<file path="config.mk">
export PLATFORM = asap7
export DESIGN_NAME = parity_accum
export DESIGN_NICKNAME = d
export VERILOG_FILES = /design/src/rtl/parity_accum.sv
export SDC_FILE = /design/constraint.sdc
export NUM_CORES = 1
export LEC_CHECK = 0
export ABC_CLOCK_PERIOD_IN_PS = 180
export BUFFER_PORTS_ARGS = -buffer_cell BUFx2_ASAP7_75t_R
export CAP_MARGIN = 20
export CORE_MARGIN = 1.2
export CORE_UTILIZATION = 49
export CORNER = BC
export DETAILED_ROUTE_END_ITERATION = 6
export PLACE_DENSITY = 0.87
export SYNTH_ARGS = -nofsm -noshare
export SYNTH_HDL_FRONTEND = slang
export SYNTH_SLANG_ARGS = --single-unit
</file>
<file path="constraint.sdc">
# times in ps, capacitances in fF
create_clock -name clk -period 180 [get_ports clk]
set_clock_uncertainty 5 [all_clocks]
set_input_delay 18 -clock clk [delete_from_list [all_inputs] [get_ports clk]]
set_output_delay 18 -clock clk [all_outputs]
set_load 5 [all_outputs]
</file>
<file path="src/rtl/parity_accum.sv">
// Frame parity accumulator: XORs FRAME_LEN words into one parity bit and checks it against an expected value.
// Latency: done one edge after the last accepted word; valid low simply stalls ACCUM with no timeout.
module parity_accum #(
  parameter int WIDTH     = 8,
  parameter int FRAME_LEN = 4
) (
  input  logic                           clk,
  input  logic                           reset,
  input  logic                           start,
  input  logic                           mode,
  input  logic                           exp_parity,
  input  logic                           valid,
  input  logic [WIDTH-1:0]               data,
  output logic                           ready,
  output logic                           busy,
  output logic                           done,
  output logic                           parity,
  output logic                           error,
  output logic [$clog2(FRAME_LEN+1)-1:0] word_count
);

  localparam int CW = $clog2(FRAME_LEN + 1);
  localparam logic [CW-1:0] LAST = CW'(FRAME_LEN - 1);

  typedef enum logic [1:0] {IDLE, ACCUM, DONE} state_t;

  state_t state;
  state_t state_nxt;
  logic   acc;
  logic   acc_nxt;
  logic   exp_q;
  logic   accept;
  logic   last_word;

  assign accept    = (state == ACCUM) && valid;
  assign last_word = accept && (word_count == LAST);
  assign acc_nxt   = acc ^ (^data);

  always_ff @(posedge clk) begin
    if (reset) state <= IDLE;
    else       state <= state_nxt;
  end

  always_comb begin
    state_nxt = state;
    case (state)
      IDLE:    if (start) state_nxt = ACCUM;
      ACCUM:   if (last_word) state_nxt = DONE;
      DONE:    state_nxt = IDLE;
      default: state_nxt = IDLE;
    endcase
  end

  // Seeding acc with mode folds the odd-parity inversion into the running XOR,
  // so acc itself is the only copy of the latched mode.
  always_ff @(posedge clk) begin
    if (reset) begin
      acc        <= 1'b0;
      exp_q      <= 1'b0;
      parity     <= 1'b0;
      error      <= 1'b0;
      word_count <= '0;
    end else begin
      if (state == IDLE && start) begin
        acc        <= mode;
        exp_q      <= exp_parity;
        word_count <= '0;
      end
      if (accept) begin
        acc        <= acc_nxt;
        word_count <= word_count + 1'b1;
      end
      if (last_word) begin
        parity <= acc_nxt;
        error  <= acc_nxt ^ exp_q;
      end
    end
  end

  assign ready = (state == ACCUM);
  assign busy  = (state == ACCUM) || (state == DONE);
  assign done  = (state == DONE);

endmodule
</file>
==> results.py, run 1 <==
metrics = {
    "cts": {
        "cts_resized": 0,
        "cts.reportedPaths.clkPinSlew_ps": 14,
        "cts_tree": "built",
        "numCtsBuffers": 3,
        "cts_hold_buf": 0,
        "clk_path_buf_depth": 2,
        "cts.sinks": 9,
        "htreeDepth": 1,
        "postCtsSetupRepairBufs": 0,
        "clk_latency_ps": 29,
        "cts_root_buf": "BUFx2",
    },
    "yosys": {
        "synthCells": 64,
        "synth_area_per_cell_um2": 0.1301,
        "synth_commonest_cells": "DFFHQNx1 (9), INVx1 (9), NOR2x1 (6), XNOR2x1 (6), OA21x2 (5)",
        "ys_seq_area_frac": 0.3152,
        "netlist.top_cell.by_area": "DFFHQNx1",
        "ys_ff_latch": 9,
        "async_flop_share": 0,
        "ys.flop_type": "DFFHQNx1",
        "syn_nets": 78,
        "syn_area_um2": 8.325,
        "yosysTopAreaCellShare": 0.3152,
        "ys_types": 19,
        "ys_warn_count": 1,
        "yosys-top-cells-area": "DFFHQNx1 (32%), XNOR2x1 (13%), XNOR2x2 (7.7%)",
    },
    "floorplanning": {
        "row_count": 14,
        "die_w_um": 6.521,
        "start_util": 0.5438,
        "die_area_um2": 42.52,
        "die_h_um": 6.521,
        "io_pins": 22,
        "core_um2": 15.31,
    },
    "placed_design": {
        "portBuffers": 21,
        "dpl_worst_slack_ps": 21.98,
        "place_inst": 112,
        "hpwl_um": 129.1,
        "place.gp.congestion": 0.4836,
        "place_area_um2": 10.61,
    },
    "power": {
        "p_leak_nw": 6.817,
        "p_comb_frac": 0.335,
        "p_clk_frac": 0.270,
        "finalPower_mw": 0.2089,
        "cellPowerDensity_nw_per_um2": 19160,
        "power_frac_seq": 0.395,
        "p_int_mw": 0.1465,
        "switchingPower_mw": 0.06243,
        "irDropWorstVdd_uv": 4479,
        "p_sw_frac": 0.2988,
    },
    "critical_path": {
        "ff2ff_path_depth": 4,
        "cp-start-kind": "register",
        "path_class": "register to output pin",
        "cp.arrival_ps": 150,
        "critPathRequiredTime_ps": 157,
        "endpoint_kind": "output pin",
        "cp_max_fo": 6,
    },
    "detailed_routing": {
        "wire_per_inst_um": 1.233,
        "vias": 589,
        "first_pass_iters": 2,
        "drc": 0,
        "postRouteAntennaNets": 0,
        "postRouteWirelength_um": 143,
        "drtIter0Drc": 9,
        "vias_per_cell": 5.078,
    },
    "timing": {
        "finalHoldViolations": 0,
        "tightest_slew_ps": 42.91,
        "rsz0062_at_grt": "false",
        "setup_viol": 0,
        "timing.fmax_ghz": 5.765,
        "drv_slew": 0,
        "fin_crit_ps": 173.5,
        "fin_crit_sh": 0.9637,
        "hold_ws_ps": 2.119,
        "setup_slack_ps": 6.542,
        "max-slew-margin-rel": 0.8659,
        "tns_ps": 0,
    },
    "layout": {
        "diodes": 0,
        "area_delta_synth_final_pct": 31.00,
        "drive_gt1_frac": 0.4659,
        "final_util": 0.7124,
        "layout.nets": 103,
        "final-instance-count-excl-fill": 116,
        "stdcell_area_um2": 10.91,
    },
    "global_routing": {
        "grt_max_degree": 10,
        "top_usage_layer": "M3",
        "use_m4": 0.01798,
        "use_m2": 0.07937,
        "grt_pass1_wl_um": 237,
        "grt_usage": 0.04633,
        "grtUsagem3": 0.08745,
        "grt_pass1_vias": 621,
        "grt-ovfl-total": 0,
    },
    "flow_run": {
        "maxCapViolations": 0,
    },
    "run_status": {
        "status": "completed",
    },
    "worst_hold_path": {
        "min_path_cells": 2,
        "hold_class": "primary input to register",
    },
}
layer usage:
metal,part of all wire,wire (um),vias up
M3,0.47,67,38
M2,0.32,46,295
M7,0,0,-
M1,-,-,242
M4,0.098,14,14
M5,0.098,14,0
M6,0,0,0
power by group through the flow:
| stage | Combinational, mW | Sequential (mW) | Clock (mW) |
|---|---|---|---|
| after floorplan | 0.0565 | 0.0851 | 0 |
| after global placement | 0.0696 | 0.0849 | 0 |
| after detailed placement | 0.0702 | 0.0850 | 0 |
| after CTS | 0.0703 | 0.0826 | 0.0564 |
| after global routing | 0.0726 | 0.0828 | 0.0595 |
| final | 0.0700 | 0.0826 | 0.0563 |
cells by family (layout without fill, tap and decap cells):
kind of cell	after synthesis	in the layout	share of synthesized area
buf+inv	11	35	0.06480
compound gates	14	14	0.1944
flops	9	9	0.3152
xor+xnor	11	11	0.2224
simple gates	19	19	0.2032
placed cells by master, fill, tap and decap left out:
master,count
XNOR2x1,6
AO21x1,2
XOR2x2,1
NAND2x1,4
OA21x2,5
INVx1,9
XNOR2x2,4
OA22x2,1
AND2x2,2
DFFHQNx1,9
OAI21x1,1
OR3x1,1
AOI21x1,4
AOI221x1,1
NOR2x1,6
OR5x1,1
BUFx3,1
AND3x1,3
BUFx2,25
OR2x2,2
worst paths after layout:
path / from / end / slack [ps]
max reg2reg: state[1] / parity / 27
max: state[0] / busy / 7
min reg2reg: error / error / 44
min: reset / word_count[1] / 2
cell type report:
class,instances,area [um2]
multi-input cells,44,5.161
fillers,83,4.403
flip-flops and latches,9,2.624
repair buffers,22,1.618
well taps,28,0.8165
inverters,9,0.3937
clock buffers,4,0.2916
sequential cells by signal, indices dropped and copies added (netlist names):
signal	flops
word_count	3
state	2
acc	1
error	1
exp_q	1
parity	1
worst max-delay path: stages, from the launching register on:
cell,delay [ps]
DFFHQNx1,50
INVx1,14
AND2x2,22
OR2x2,16
BUFx2,18
(Power assumes the default switching activity.)
==> inputs of run 2 (changes only) <==
--- a/config.mk
+++ b/config.mk
@@ -6,12 +6,13 @@
 export NUM_CORES = 1
 export LEC_CHECK = 0
-export ABC_CLOCK_PERIOD_IN_PS = 180
+export ABC_CLOCK_PERIOD_IN_PS = 150
 export BUFFER_PORTS_ARGS = -buffer_cell BUFx2_ASAP7_75t_R
 export CAP_MARGIN = 20
+export CORE_ASPECT_RATIO = 0.9
 export CORE_MARGIN = 1.2
-export CORE_UTILIZATION = 49
+export CORE_UTILIZATION = 44
 export CORNER = BC
 export DETAILED_ROUTE_END_ITERATION = 6
-export PLACE_DENSITY = 0.87
+export PLACE_DENSITY = 0.83
 export SYNTH_ARGS = -nofsm -noshare
 export SYNTH_HDL_FRONTEND = slang
==> constraint.sdc (replaced) <==
# times in ps, capacitances in fF
create_clock -name clk -period 150 [get_ports clk]
set_clock_uncertainty 5 [all_clocks]
set_input_delay 7.5 -clock clk [delete_from_list [all_inputs] [get_ports clk]]
set_output_delay 7.5 -clock clk [all_outputs]
set_load 5 [all_outputs]
==> run 2 against run 1 <==
  * First-iteration DRC count decreased by 100%
  * Count of clock-buffer cells in the layout unchanged
  * Sequential power increased by 19%
  * Global-route usage increased by 0.12 points
  * Total power increased by 27%
  * Register-to-register slack got worse by 24 ps
  * Critical path depth unchanged
  * Clock power increased by 20%
  * Setup slack got worse by 5.0 ps
  * Via count increased by 17%
  * Sequential share of layout area decreased by 2.9 points
  * Core utilization increased by 1.1 points
==> results.py, run 2 (synthesis results as in run 1) <==
metrics = {
    "run_status": {
        "status": "completed",
    },
    "timing": {
        "drv_slew": 0,
        "tightest_slew_ps": 39.05,
        "fin_crit_ps": 148.5,
        "max-slew-margin-rel": 0.8780,
        "finalHoldViolations": 0,
        "rsz0062_at_grt": "true",
        "fin_crit_sh": 0.9899,
        "timing.fmax_ghz": 6.734,
        "setup_viol": 0,
    },
    "critical_path": {
        "path_class": "register to output pin",
        "cp_max_fo": 4,
        "worst_path_largest_cell_delay_ps": 44,
        "critPathRequiredTime_ps": 138,
        "cp.arrival_ps": 136,
        "path_cells": "BUFx3, AND2x4, OR2x2, BUFx6f",
        "cp_slowest_cell": "DFFHQNx1",
        "cp-start-kind": "register",
        "endpoint_kind": "output pin",
    },
    "layout": {
        "area_delta_synth_final_pct": 49.04,
        "top_register": "word_count",
        "reg_top3": "word_count (3), state (2)",
        "final_common_cell": "BUFx2",
        "fillers": 101,
        "diodes": 0,
        "final-instance-count-excl-fill": 129,
        "layout.nets": 116,
        "largest_reg_flops": 3,
        "mostFrequentLayoutCells": "BUFx2 (26), BUFx3 (10), INVx1 (9), DFFHQNx1 (9)",
        "final_util": 0.7236,
        "drive_gt1_frac": 0.5446,
    },
    "floorplanning": {
        "row_count": 14,
        "core_um2": 17.15,
        "die_area_um2": 45.59,
        "die_h_um": 6.527,
        "start_util": 0.4855,
        "die_w_um": 6.985,
        "io_pins": 22,
    },
    "detailed_routing": {
        "wl_m3_um": 76,
        "drtIter0Drc": 0,
        "drc": 0,
        "m4_length_um": 17,
        "drt-m2-wl_um": 56,
        "wire_per_inst_um": 1.295,
        "first_pass_iters": 1,
        "vias": 690,
        "postRouteAntennaNets": 0,
        "postRouteWirelength_um": 167,
        "vias_per_cell": 5.349,
    },
    "placed_design": {
        "place.gp.congestion": 0.4905,
        "place_inst": 119,
        "hpwl_um": 141.1,
        "portBuffers": 21,
    },
    "global_routing": {
        "grt-ovfl-total": 0,
        "grt_max_degree": 10,
        "grt_pass1_vias": 658,
        "grt_usage": 0.04752,
        "grt_pass1_wl_um": 262,
    },
    "power": {
        "p_leak_nw": 8.674,
        "cellPowerDensity_nw_per_um2": 21420,
        "irDropWorstVdd_uv": 4483,
    },
    "cts": {
        "numCtsBuffers": 3,
        "clk_path_buf_depth": 2,
        "cts_tree": "built",
        "cts.reportedPaths.clkPinSlew_ps": 13,
        "cts_root_buf": "BUFx2",
        "htreeDepth": 1,
        "clk_latency_ps": 29,
        "cts.sinks": 9,
    },
    "flow_run": {
        "maxCapViolations": 0,
    },
    "worst_hold_path": {
        "hold_class": "primary input to register",
    },
}
==> run 2: power by group <==
group          internal (mW)  switching (mW)
combinational         0.0567          0.0433
clock                 0.0353          0.0323
sequential            0.0950         0.00313
total                  0.187          0.0788
==> run 2: path summary, 6_finish.rpt <==
kind / from / end / slack, ps / cells after the start
max reg2reg: state[1] / word_count[1] / 4 / 6
min reg2reg: error / error / 44 / 2
max: state[0] / busy / 2 / 4
min: reset / word_count[1] / 3 / 3
==> run 2: area by class of cell <==
type	count	area, um2	area share
Multi-Input combinational cell	44	5.395	0.4348
Timing Repair Buffer	35	2.887	0.2327
Sequential cell	9	2.624	0.2115
Tap cell	28	0.8165	0.06580
Inverter	9	0.3937	0.03173
Clock buffer	4	0.2916	0.02350
==> run 2: per-stage QoR <==
| step | area [um2] | setup WS, ps | setup TNS (ps) | hold slack [ps] | power (mW) |
|---|---|---|---|---|---|
| 2_1_floorplan | 8.340 | 2.046 | 0 | 15.91 | 0.1700 |
| 3_3_place_gp | 11.28 | 8.071 | 0 | 23.24 | 0.1909 |
| 3_5_place_dp | 11.28 | 6.268 | 0 | 23.26 | 0.1924 |
| 4_1_cts | 11.97 | 0.1288 | 0 | 2.607 | 0.2615 |
| 5_1_grt | 12.41 | -3.775 | -4.006 | 3.006 | 0.2740 |
| 6_report | 12.41 | 1.510 | 0 | 3.236 | 0.2657 |
==> run 2: repair_timing <==
action,in CTS,in global routing
hold buffers,2,0
endpoints found under the setup margin,1,3
endpoints found under the hold margin,6,0
resized for setup,2,5
setup buffers,2,2
pin swaps,0,3
==> run 2: critical path: cells and delay by family, from the launching register on <==
kind | cells | cell delay (ps)
and+or+nand+nor | 2 | 30
DFF | 1 | 44
buffers and inverters | 2 | 32
==> run 2: per-layer routing <==
layer / up-vias / share of wire / track usage
M7: - / 0 / 0
M4: 15 / 0.10 / 0.01815
M3: 51 / 0.46 / 0.08481
M2: 356 / 0.34 / 0.08734
M1: 268 / - / -
M6: 0 / 0 / 0
M5: 0 / 0.10 / 0.04645
==> inputs of run 3 (changes only) <==
- RECOVER_POWER: not set -> 100
==> run 3 against run 2 <==
  * Sequential power is essentially flat
  * Cell count is the same
  * Clock power is essentially flat
  * Critical path type unchanged
  * Critical path depth is the same
  * Maximum frequency grew 0.15%
  * Final area shrank 0.35%
  * Highest routed layer unchanged
==> results.py, run 3 (synthesis results as in run 1) <==
metrics = {
    "run_status": {
        "status": "completed",
    },
    "floorplanning": {
        "die_h_um": 6.527,
        "die_w_um": 6.985,
        "die_area_um2": 45.59,
        "start_util": 0.4855,
        "row_count": 14,
        "io_pins": 22,
        "core_um2": 17.15,
    },
    "layout": {
        "mostFrequentLayoutCells": "BUFx2 (29), INVx1 (9), DFFHQNx1 (9)",
        "final-instance-count-excl-fill": 129,
        "multi_input_area_um2": 5.395,
        "diodes": 0,
        "area_delta_synth_final_pct": 48.51,
        "stdcell_area_um2": 12.36,
        "fillers": 103,
        "seqCellArea_um2": 2.624,
        "largest_reg_flops": 3,
        "top_register": "word_count",
        "final_common_cell": "BUFx2",
        "layout.nets": 116,
        "drive_gt1_frac": 0.5446,
        "reg_top3": "word_count (3), state (2)",
    },
    "timing": {
        "rsz0062_at_grt": "true",
        "fin_crit_sh": 0.9885,
        "tns_ps": 0,
        "tightest_slew_ps": 39.02,
        "timing.fmax_ghz": 6.744,
        "drv_slew": 0,
        "setup_viol": 0,
        "max-slew-margin-rel": 0.8780,
        "hold_ws_ps": 3.458,
        "setup_slack_ps": 1.730,
        "fin_crit_ps": 148.3,
        "finalHoldViolations": 0,
    },
    "detailed_routing": {
        "postRouteWirelength_um": 168,
        "drtIter0Drc": 0,
        "drc": 0,
        "wire_per_inst_um": 1.302,
        "first_pass_iters": 1,
        "vias_per_cell": 5.341,
        "vias": 689,
        "postRouteAntennaNets": 0,
    },
    "cts": {
        "cts_tree": "built",
        "clk_path_buf_depth": 2,
        "cts.reportedPaths.clkPinSlew_ps": 13,
        "cts_root_buf": "BUFx2",
        "cts.sinks": 9,
        "clk_latency_ps": 28,
        "htreeDepth": 1,
        "numCtsBuffers": 3,
    },
    "global_routing": {
        "grt_max_degree": 10,
        "grt_usage": 0.04752,
        "grt_pass1_wl_um": 262,
        "grt_pass1_vias": 658,
        "grt-ovfl-total": 0,
    },
    "critical_path": {
        "reg2reg_from": "state[1]",
        "critPathRequiredTime_ps": 138,
        "rrSetupSlack_ps": 4,
        "cp_slowest_cell": "DFFHQNx1",
        "cp-start-kind": "register",
        "path_cells": "BUFx3, AND2x4, OR2x2, BUFx6f",
        "worst_path_largest_cell_delay_ps": 44,
        "path_class": "register to output pin",
        "cp_max_fo": 4,
        "startpoint": "state[0]",
        "cp.arrival_ps": 136,
        "endpoint_kind": "output pin",
    },
    "worst_hold_path": {
        "worstHoldStart": "reset",
        "hold_class": "primary input to register",
    },
    "power": {
        "p_leak_nw": 8.526,
        "p_int_mw": 0.1867,
        "p_sw_frac": 0.2958,
        "irDropWorstVdd_uv": 4483,
        "p_clk_frac": 0.253,
        "switchingPower_mw": 0.07844,
        "p_comb_frac": 0.377,
        "cellPowerDensity_nw_per_um2": 21450,
        "power_frac_seq": 0.370,
    },
    "placed_design": {
        "hpwl_um": 141.1,
        "portBuffers": 21,
        "place_area_um2": 11.28,
        "dpl_worst_slack_ps": 6.268,
        "place.gp.congestion": 0.4905,
        "place_inst": 119,
    },
    "flow_run": {
        "maxCapViolations": 0,
    },
}
## run 3: cell types whose count changed in the layout (fill, tap and decap cells not counted)
cell	previous run	this run
BUFx2	26	29
BUFx3	10	7
## run 3: final timing paths
path / to / cells past startpoint
max: busy / 4
min: word_count[1] / 3
max reg2reg: word_count[1] / 6
min reg2reg: error / 2
## run 3: final cells by class
cell class                 count  share of cell area
sequential                     9              0.2123
tap                           28             0.06604
timing repair buffer          35              0.2300
multi-input combinational     44              0.4363
clock buffer                   4             0.02358
inverter                       9             0.03184
## run 3: timing repair
item	CTS	global route
hold buffers	2	0
pin swaps	0	3
hold endpoints to repair	6	0
setup buffers	2	2
gates resized for setup	2	5
endpoints found under the setup margin	1	3
## run 3: critical path: cells and delay by family (launching register included)
kind	cells	cell delay, ps
and+or+nand+nor	2	30
buffers and inverters	2	32
DFF	1	44
## run 3: metal layers
layer / part of all wire / routed length (um) / vias to the layer above / global-route usage
M2: 0.34 / 57 / 357 / 0.08734
M5: 0.10 / 17 / 0 / 0.04645
M6: 0 / 0 / 0 / 0
M4: 0.10 / 17 / 15 / 0.01815
M3: 0.45 / 76 / 49 / 0.08481
M1: - / - / 268 / -
M7: 0 / 0 / - / 0
## run 3: metrics by stage
step / util / total power, mW
3_3_place_gp: 0.6582 / 0.1909
2_1_floorplan: - / 0.1700
3_5_place_dp: 0.6582 / 0.1924
4_1_cts: 0.6981 / 0.2615
6_report: 0.7211 / 0.2652
5_1_grt: 0.7211 / 0.2738
## run 3: power groups by stage
stage / Combinational, mW / Clock (mW) / Sequential, mW
6_report: 0.0999 / 0.0672 / 0.0981
5_1_grt: 0.104 / 0.0715 / 0.0982
4_1_cts: 0.0952 / 0.0683 / 0.0981
3_5_place_dp: 0.0915 / 0 / 0.101
3_3_place_gp: 0.0899 / 0 / 0.101
2_1_floorplan: 0.0678 / 0 / 0.102
